File: src/rtl/csr_counter_bank_pkg.sv
// csr_counter_bank_pkg
//   CSR address map, counter bit indices and mtpresc field positions shared by
//   the counter bank and its counter slices.
package csr_counter_bank_pkg;

  // Counter low/high halves. HPM counter n lives at base + n.
  localparam logic [11:0] CSR_MCYCLE    = 12'hB00;
  localparam logic [11:0] CSR_MINSTRET  = 12'hB02;
  localparam logic [11:0] CSR_MHPMCNT3  = 12'hB03;
  localparam logic [11:0] CSR_MCYCLEH   = 12'hB80;
  localparam logic [11:0] CSR_MINSTRETH = 12'hB82;
  localparam logic [11:0] CSR_MHPMCNT3H = 12'hB83;

  localparam logic [11:0] CSR_MCOUNTINH = 12'h320;
  localparam logic [11:0] CSR_MHPMEVT3  = 12'h323;

  localparam logic [11:0] CSR_MTIME     = 12'hBC0;
  localparam logic [11:0] CSR_MTIMEH    = 12'hBC1;
  localparam logic [11:0] CSR_MTIMECMP  = 12'hBC2;  // channel k: +2k lo, +2k+1 hi
  localparam logic [11:0] CSR_MTPRESC   = 12'hBD0;
  localparam logic [11:0] CSR_MCNTOVF   = 12'hBD1;

  // Bit positions shared by mcountinhibit and mcntovf.
  localparam int INH_CY   = 0;
  localparam int INH_IR   = 2;
  localparam int INH_HPM3 = 3;

  // mtpresc fields: [31] enable, [PRESC_W-1:0] divide value.
  localparam int PRESC_EN_BIT = 31;

  // Slice j -> inhibit/overflow bit: 0 = mcycle, 1 = minstret, 2+i = hpm(3+i).
  // The same value is the CSR address offset from mcycle/mcycleh.
  function automatic int cnt_bit(input int j);
    return (j == 0) ? INH_CY : (j == 1) ? INH_IR : INH_HPM3 + j - 2;
  endfunction

  // Writable bits of mcountinhibit / mcntovf.
  function automatic logic [31:0] cnt_mask(input int num_hpm);
    logic [31:0] m;
    m = '0;
    m[INH_CY] = 1'b1;
    m[INH_IR] = 1'b1;
    for (int i = 0; i < num_hpm; i++) m[INH_HPM3 + i] = 1'b1;
    return m;
  endfunction

endpackage

File: src/rtl/csr_counter_bank_cnt_slice.sv
// csr_cnt_slice
//   One CNT_W-bit counter with independently writable 32-bit halves.
//   A write to either half suppresses the increment for that cycle; the
//   unwritten half holds.
// Ports:
//   clk, rst_n      clock, async active-low reset
//   i_inc           count enable for this cycle
//   i_we_lo/i_we_hi write low / high half
//   i_wdata         write data
//   o_value         current counter value
//   o_wrap          high in the cycle an increment rolls all-ones to zero
module csr_cnt_slice #(
  parameter int CNT_W = 64
) (
  input  logic             clk,
  input  logic             rst_n,
  input  logic             i_inc,
  input  logic             i_we_lo,
  input  logic             i_we_hi,
  input  logic [31:0]      i_wdata,
  output logic [CNT_W-1:0] o_value,
  output logic             o_wrap
);
  localparam int HI_W = CNT_W - 32;

  logic [CNT_W-1:0] r_value;
  logic             w_we;

  assign w_we    = i_we_lo | i_we_hi;
  assign o_wrap  = i_inc & ~w_we & (&r_value);
  assign o_value = r_value;

  always_ff @(posedge clk or negedge rst_n) begin
    if (!rst_n) begin
      r_value <= '0;
    end else if (w_we) begin
      if (i_we_lo) r_value[31:0]       <= i_wdata;
      if (i_we_hi) r_value[CNT_W-1:32] <= i_wdata[HI_W-1:0];
    end else if (i_inc) begin
      r_value <= r_value + CNT_W'(1);
    end
  end
endmodule

File: src/rtl/csr_counter_bank.sv
// csr_counter_bank
//   Machine counter/timer CSR bank: mcycle, minstret, NUM_HPM event counters
//   with selectors, mcountinhibit, mcntovf (W1C), and a prescaled 64-bit mtime
//   with NUM_TCMP compare channels.
// Ports:
//   clk, rst_n                   clock, async active-low reset
//   csr_we_i/addr_i/wdata_i      CSR write channel
//   csr_rdata_o, csr_hit_o       combinational read data / address decode hit
//   instret_i                    retire pulse for minstret
//   ev_i                         event pulses for the HPM counters
//   tcmp_irq_o                   registered mtime >= mtimecmp[k]
//   ovf_irq_o                    registered |mcntovf
//   mtime_o                      current mtime
module csr_counter_bank
  import csr_counter_bank_pkg::*;
#(
  parameter int NUM_HPM    = 4,
  parameter int NUM_EVENTS = 8,
  parameter int CNT_W      = 64,
  parameter int NUM_TCMP   = 2,
  parameter int PRESC_W    = 16
) (
  input  logic                  clk,
  input  logic                  rst_n,
  input  logic                  csr_we_i,
  input  logic [11:0]           csr_addr_i,
  input  logic [31:0]           csr_wdata_i,
  output logic [31:0]           csr_rdata_o,
  output logic                  csr_hit_o,
  input  logic                  instret_i,
  input  logic [NUM_EVENTS-1:0] ev_i,
  output logic [NUM_TCMP-1:0]   tcmp_irq_o,
  output logic                  ovf_irq_o,
  output logic [63:0]           mtime_o
);
  localparam int          NCNT     = 2 + NUM_HPM;
  localparam int          EV_W     = $clog2(NUM_EVENTS + 1);
  localparam logic [31:0] CNT_MASK = cnt_mask(NUM_HPM);

  // ---------------- counters ----------------
  logic [NCNT-1:0]            w_inc, w_we_lo, w_we_hi, w_wrap;
  logic [NCNT-1:0][CNT_W-1:0] w_val;
  logic [NUM_HPM-1:0]         w_ev_hit;
  logic [NUM_HPM-1:0][EV_W-1:0] r_evsel;
  logic [31:0]                r_inhibit, r_ovf, w_ovf_set, w_ovf_clr;
  logic                       r_ovf_irq;

  // Selector values outside 1..NUM_EVENTS match no event bit and never count.
  always_comb begin
    w_ev_hit = '0;
    for (int i = 0; i < NUM_HPM; i++)
      for (int e = 0; e < NUM_EVENTS; e++)
        if (r_evsel[i] == EV_W'(e + 1) && ev_i[e]) w_ev_hit[i] = 1'b1;
  end

  for (genvar j = 0; j < NCNT; j++) begin : g_cnt
    localparam int B = cnt_bit(j);
    assign w_we_lo[j] = csr_we_i && (csr_addr_i == CSR_MCYCLE  + 12'(B));
    assign w_we_hi[j] = csr_we_i && (csr_addr_i == CSR_MCYCLEH + 12'(B));
    if (j == 0) begin : g_cy
      assign w_inc[j] = ~r_inhibit[B];
    end else if (j == 1) begin : g_ir
      assign w_inc[j] = instret_i & ~r_inhibit[B];
    end else begin : g_hpm
      assign w_inc[j] = w_ev_hit[j-2] & ~r_inhibit[B];
    end
    csr_cnt_slice #(.CNT_W(CNT_W)) u_cnt (
      .clk     (clk),
      .rst_n   (rst_n),
      .i_inc   (w_inc[j]),
      .i_we_lo (w_we_lo[j]),
      .i_we_hi (w_we_hi[j]),
      .i_wdata (csr_wdata_i),
      .o_value (w_val[j]),
      .o_wrap  (w_wrap[j])
    );
  end

  always_comb begin
    w_ovf_set = '0;
    for (int j = 0; j < NCNT; j++)
      if (w_wrap[j]) w_ovf_set[cnt_bit(j)] = 1'b1;
  end

  assign w_ovf_clr = (csr_we_i && csr_addr_i == CSR_MCNTOVF) ? csr_wdata_i : '0;

  always_ff @(posedge clk or negedge rst_n) begin
    if (!rst_n) begin
      r_inhibit <= '0;
      r_ovf     <= '0;
      r_ovf_irq <= 1'b0;
      r_evsel   <= '0;
    end else begin
      // Set wins over a same-cycle W1C.
      r_ovf     <= (r_ovf & ~w_ovf_clr) | w_ovf_set;
      r_ovf_irq <= |r_ovf;
      if (csr_we_i && csr_addr_i == CSR_MCOUNTINH) r_inhibit <= csr_wdata_i & CNT_MASK;
      for (int i = 0; i < NUM_HPM; i++)
        if (csr_we_i && csr_addr_i == CSR_MHPMEVT3 + 12'(i))
          r_evsel[i] <= csr_wdata_i[EV_W-1:0];
    end
  end

  // ---------------- timer ----------------
  logic                          r_presc_en;
  logic [PRESC_W-1:0]            r_presc_div, r_presc_cnt;
  logic [63:0]                   r_mtime;
  logic [NUM_TCMP-1:0][63:0]     r_mtimecmp;
  logic [NUM_TCMP-1:0]           r_tcmp_irq;
  logic                          w_presc_we, w_tick;

  assign w_presc_we = csr_we_i && (csr_addr_i == CSR_MTPRESC);
  // A write to mtpresc restarts the divider; no tick in that cycle.
  assign w_tick = r_presc_en && (r_presc_cnt == r_presc_div) && !w_presc_we;

  always_ff @(posedge clk or negedge rst_n) begin
    if (!rst_n) begin
      r_presc_en  <= 1'b0;
      r_presc_div <= '0;
      r_presc_cnt <= '0;
      r_mtime     <= '0;
      r_mtimecmp  <= '1;
      r_tcmp_irq  <= '0;
    end else begin
      if (w_presc_we) begin
        r_presc_en  <= csr_wdata_i[PRESC_EN_BIT];
        r_presc_div <= csr_wdata_i[PRESC_W-1:0];
        r_presc_cnt <= '0;
      end else if (r_presc_en) begin
        r_presc_cnt <= (r_presc_cnt == r_presc_div) ? '0 : r_presc_cnt + PRESC_W'(1);
      end

      if (csr_we_i && (csr_addr_i == CSR_MTIME || csr_addr_i == CSR_MTIMEH)) begin
        if (csr_addr_i == CSR_MTIME) r_mtime[31:0]  <= csr_wdata_i;
        else                         r_mtime[63:32] <= csr_wdata_i;
      end else if (w_tick) begin
        r_mtime <= r_mtime + 64'd1;
      end

      for (int k = 0; k < NUM_TCMP; k++) begin
        r_tcmp_irq[k] <= (r_mtime >= r_mtimecmp[k]);
        if (csr_we_i && csr_addr_i == CSR_MTIMECMP + 12'(2*k))
          r_mtimecmp[k][31:0] <= csr_wdata_i;
        if (csr_we_i && csr_addr_i == CSR_MTIMECMP + 12'(2*k + 1))
          r_mtimecmp[k][63:32] <= csr_wdata_i;
      end
    end
  end

  // ---------------- read mux ----------------
  always_comb begin
    csr_rdata_o = '0;
    csr_hit_o   = 1'b0;
    for (int j = 0; j < NCNT; j++) begin
      if (csr_addr_i == CSR_MCYCLE + 12'(cnt_bit(j))) begin
        csr_hit_o = 1'b1; csr_rdata_o = w_val[j][31:0];
      end
      if (csr_addr_i == CSR_MCYCLEH + 12'(cnt_bit(j))) begin
        csr_hit_o = 1'b1; csr_rdata_o = 32'(w_val[j][CNT_W-1:32]);
      end
    end
    for (int i = 0; i < NUM_HPM; i++)
      if (csr_addr_i == CSR_MHPMEVT3 + 12'(i)) begin
        csr_hit_o = 1'b1; csr_rdata_o = 32'(r_evsel[i]);
      end
    for (int k = 0; k < NUM_TCMP; k++) begin
      if (csr_addr_i == CSR_MTIMECMP + 12'(2*k)) begin
        csr_hit_o = 1'b1; csr_rdata_o = r_mtimecmp[k][31:0];
      end
      if (csr_addr_i == CSR_MTIMECMP + 12'(2*k + 1)) begin
        csr_hit_o = 1'b1; csr_rdata_o = r_mtimecmp[k][63:32];
      end
    end
    case (csr_addr_i)
      CSR_MCOUNTINH: begin csr_hit_o = 1'b1; csr_rdata_o = r_inhibit; end
      CSR_MCNTOVF:   begin csr_hit_o = 1'b1; csr_rdata_o = r_ovf; end
      CSR_MTIME:     begin csr_hit_o = 1'b1; csr_rdata_o = r_mtime[31:0]; end
      CSR_MTIMEH:    begin csr_hit_o = 1'b1; csr_rdata_o = r_mtime[63:32]; end
      CSR_MTPRESC: begin
        csr_hit_o = 1'b1;
        csr_rdata_o[PRESC_EN_BIT]  = r_presc_en;
        csr_rdata_o[PRESC_W-1:0]   = r_presc_div;
      end
      default: ;
    endcase
  end

  assign tcmp_irq_o = r_tcmp_irq;
  assign ovf_irq_o  = r_ovf_irq;
  assign mtime_o    = r_mtime;

endmodule

File: config.mk
export PLATFORM = asap7
export DESIGN_NAME = csr_counter_bank
export DESIGN_NICKNAME = d
export VERILOG_FILES = /design/src/rtl/csr_counter_bank_pkg.sv /design/src/rtl/csr_counter_bank_cnt_slice.sv /design/src/rtl/csr_counter_bank.sv
export SDC_FILE = /design/constraint.sdc
export NUM_CORES = 2
export LEC_CHECK = 0
export BUFFER_PORTS_ARGS = -buffer_cell BUFx3_ASAP7_75t_R
export CORE_MARGIN = 1
export CORE_UTILIZATION = 38
export CORNER = TC
export DETAILED_ROUTE_END_ITERATION = 16
export GPL_TIMING_DRIVEN = 0
export PLACE_DENSITY = 0.53
export SLEW_MARGIN = 30
export SYNTH_ARGS = -nofsm -noshare
export SYNTH_HDL_FRONTEND = slang
export SYNTH_SLANG_ARGS = --single-unit
File: constraint.sdc
# times in ps, capacitances in fF
create_clock -name clk -period 850 [get_ports clk]
set_input_delay 170 -clock clk [delete_from_list [all_inputs] [get_ports clk]]
set_output_delay 170 -clock clk [all_outputs]
set_load 0.5 [all_outputs]
==> metrics.yaml <==
firstDrtPassIters: 6
reg2reg_slack_ps: 221
synth_comb_area_leader: "compound AO/OA/AOI/OAI gates"
hpwl_um: 26300
ys_seq_elements: 666
critPathArrivalTime_ps: 688
setup_viol: 4
yosys.area_share.simple_pct: 19.2
regArea_um2: 252
nets: 6186
status: "complete, but fails checks"
r2r-start: "g_cnt[3].u_cnt.o_value[2]"
synth_area_per_cell_um2: 0.134
drive_gt1_share_pct: 29.3
final_common_cell: "AO21x1"
critPathRequiredTime_ps: 680
min_path_type: "reg2reg"
powerDensity_nw_per_um2: 2350
dieWidth_um: 45.0
worst_pin_slew_ps: 231
filler_cell_count: 9735
m4RoutedLength_um: 5830
grt_max_degree: 80
wl_per_cell_um: 5.34
cts_buffers: 44
coreArea_um2: 1850
drt_iter0_drc: 1815
htreeDepth: 2
period_minus_slack_ps: 858
ys_seq_area_share_pct: 35.9
p_leak_nw: 757
fmax_mhz: 1160
synthCells: 5257
initial_core_util_pct: 38.1
synthAdderAreaFrac_pct: 0.858
ys.flop_type: "DFFASRHQNx1"
postLayoutCellArea_um2: 786
async_flop_share_pct: 100
vias: 67600
place_area_um2: 762
synth_xor_area_share_pct: 1.57
fin_tns_setup_ps: -20.1
syn2layout_area_growth_pct: 11.8
clock-sinks: 666
fin_skew_ps: 13.7
startpoint: "csr_addr_i[6]"
synth_area_um2: 703
die_y_um: 45.0
cts.clk_slew.worst_paths_ps: 17
drtAntennaViolNets: 0
dp.cells: 6477
grt_pass1_vias: 53200
slew_viol_final: 0
period_share_pct: 101
worst_slack_ps: -8.38
violations: "setup timing"
synth_compound_area_share_pct: 35.3
grt_pass1_wl_um: 44900
root_buffer: "BUFx16f"
end_kind: "output port"
routed_wl_um: 35000
m3_length_um: 15900
hold_viol_final: 0
worstHoldStart: "r_ovf[16]"
cts_max_path_buffers: 3
peakVddDrop_mv: 2.74
pre_cts_ws_ps: -14.6
wl_m2_um: 10900
core.rowCount: 159
rr_worst_depth: 11
antennaDiodeCount: 0
maxSlewHeadroom_pct: 27.8
path_class: "in2out"
ioPinCount: 156
rsz0062_at_grt: "no"
worstReg2RegEnd: "g_cnt[3].u_cnt.o_value[58]"
ys_warn_count: 1
layout_common_cells: "674 x AO21x1, 666 x DFFASRHQNx1, 666 x TIEHIx1"
track_usage_pct: 19.8
yosysUniqueCellTypes: 40
stdcell_count: 6560
dieArea_um2: 2030
clock_latency_ps: 100
post_drt_via_cell_ratio: 10.3
cap_violations: 0
multi_input_area_um2: 401
drc: 0
grt.overflow.total: 0
place.gp.congestion: 0.715
endpoint: "csr_rdata_o[6]"
io_buffers: 138
critPathLaunchType: "primary input"
cts_tree: "built"
path_max_fanout: 10
## critical path: stages
cell and delay (ps):
BUFx2 30, NOR3x2 42, NAND2x1 34, BUFx2 45
OR3x1 47, BUFx2 48, BUFx2 44, BUFx2 52
OA211x2 39, AO221x1 36, AND3x1 39, AOI21x1 17
BUFx3 25
## sequential cells by signal (all words and copies together), names as in the netlist
name / flops
r_presc_div: 16
r_inhibit: 6
r_presc_cnt: 16
r_presc_en: 1
r_evsel: 16
r_ovf: 32
g_cnt.u_cnt.o_value: 384
ovf_irq_o: 1
r_mtimecmp: 128
mtime_o: 64
tcmp_irq_o: 2
## synthesized netlist by cell type, drive strengths merged, types with 3 or more instances
cell	instances	share of area, %
AO21	674	8.4
DFFASRHQN	666	36
BUF	458	4.8
INV	376	2.3
OA21	346	5.0
OR3	325	4.0
NOR2	245	3.0
AOI22	228	4.7
OR2	212	2.6
OAI21	199	3.3
NAND2	171	2.1
OR4	169	2.5
AO22	149	2.8
OA211	118	2.0
OA22	106	2.2
AND3	104	1.3
AOI21	97	1.6
AND2	96	1.2
OA222	87	2.2
OR5	79	1.3
AO32	66	1.1
AND4	49	0.71
MAJ	46	0.86
XOR2	43	0.98
AO221	42	0.87
OAI22	34	0.70
XNOR2	26	0.59
AND5	22	0.36
AO222	7	0.17
OA31	4	0.12
AOI211	3	0.075
NOR3	3	0.068
OA33	3	0.062
## per-stage QoR
stage	hold WS (ps)	total power (W)	util, %
floorplan	55.3	0.000822	-
global placement	58.0	0.000906	41.0
detailed placement	58.2	0.000900	41.3
CTS	57.9	0.00183	42.5
global route	60.4	0.00187	42.6
finish	58.2	0.00185	42.6
## logic make-up after synthesis
family          Yosys count
fa+ha+maj                46
other cells               1
simple gates           1475
xor+xnor                 69
flops                   666
buf+inv                 834
compound gates         2166
## worst min path at each step
stage	to	slack, ps	cells after the start
floorplan	r_ovf[16]	55	1
global placement	r_ovf[16]	58	1
detailed placement	r_ovf[16]	58	1
CTS	r_ovf[16]	58	1
global route	r_ovf[16]	60	1
finish	r_ovf[16]	58	1
## report_power, final
group | leakage [nW] | switching, W | internal (W)
clock network | 36.0 | 0.000396 | 0.000562
logic | 599 | 0.000120 | 0.0000460
registers | 122 | 0.0000150 | 0.000707
## metal layers
layer | vias up | GRT usage, % | share of wire [%]
M1 | 20600 | - | -
M2 | 38600 | 40.9 | 31
M3 | 7344 | 37.9 | 45
M4 | 957 | 11.1 | 17
M5 | 74 | 7.48 | 6.1
M6 | 23 | 0.319 | 0.27
M7 | - | 0.782 | 0.47
## cell type report
cell class,instances,area share (%)
Multi-Input combinational cell,3756,51.0
Tie cell,666,3.70
Clock buffer,59,2.66
Sequential cell,666,32.1
Clock inverter,19,0.269
Timing Repair Buffer,162,2.38
Buffer,458,4.27
Inverter,376,2.10
Tap cell,398,1.48
## timing repair
action	CTS	global route
setup buffers	1	2
pin swaps	1	2
hold buffers	0	0
endpoints found under the hold margin	0	0
gates cloned	0	0
resized for setup	5	7
endpoints found under the setup margin	11	9
(Power assumes the default switching activity.)
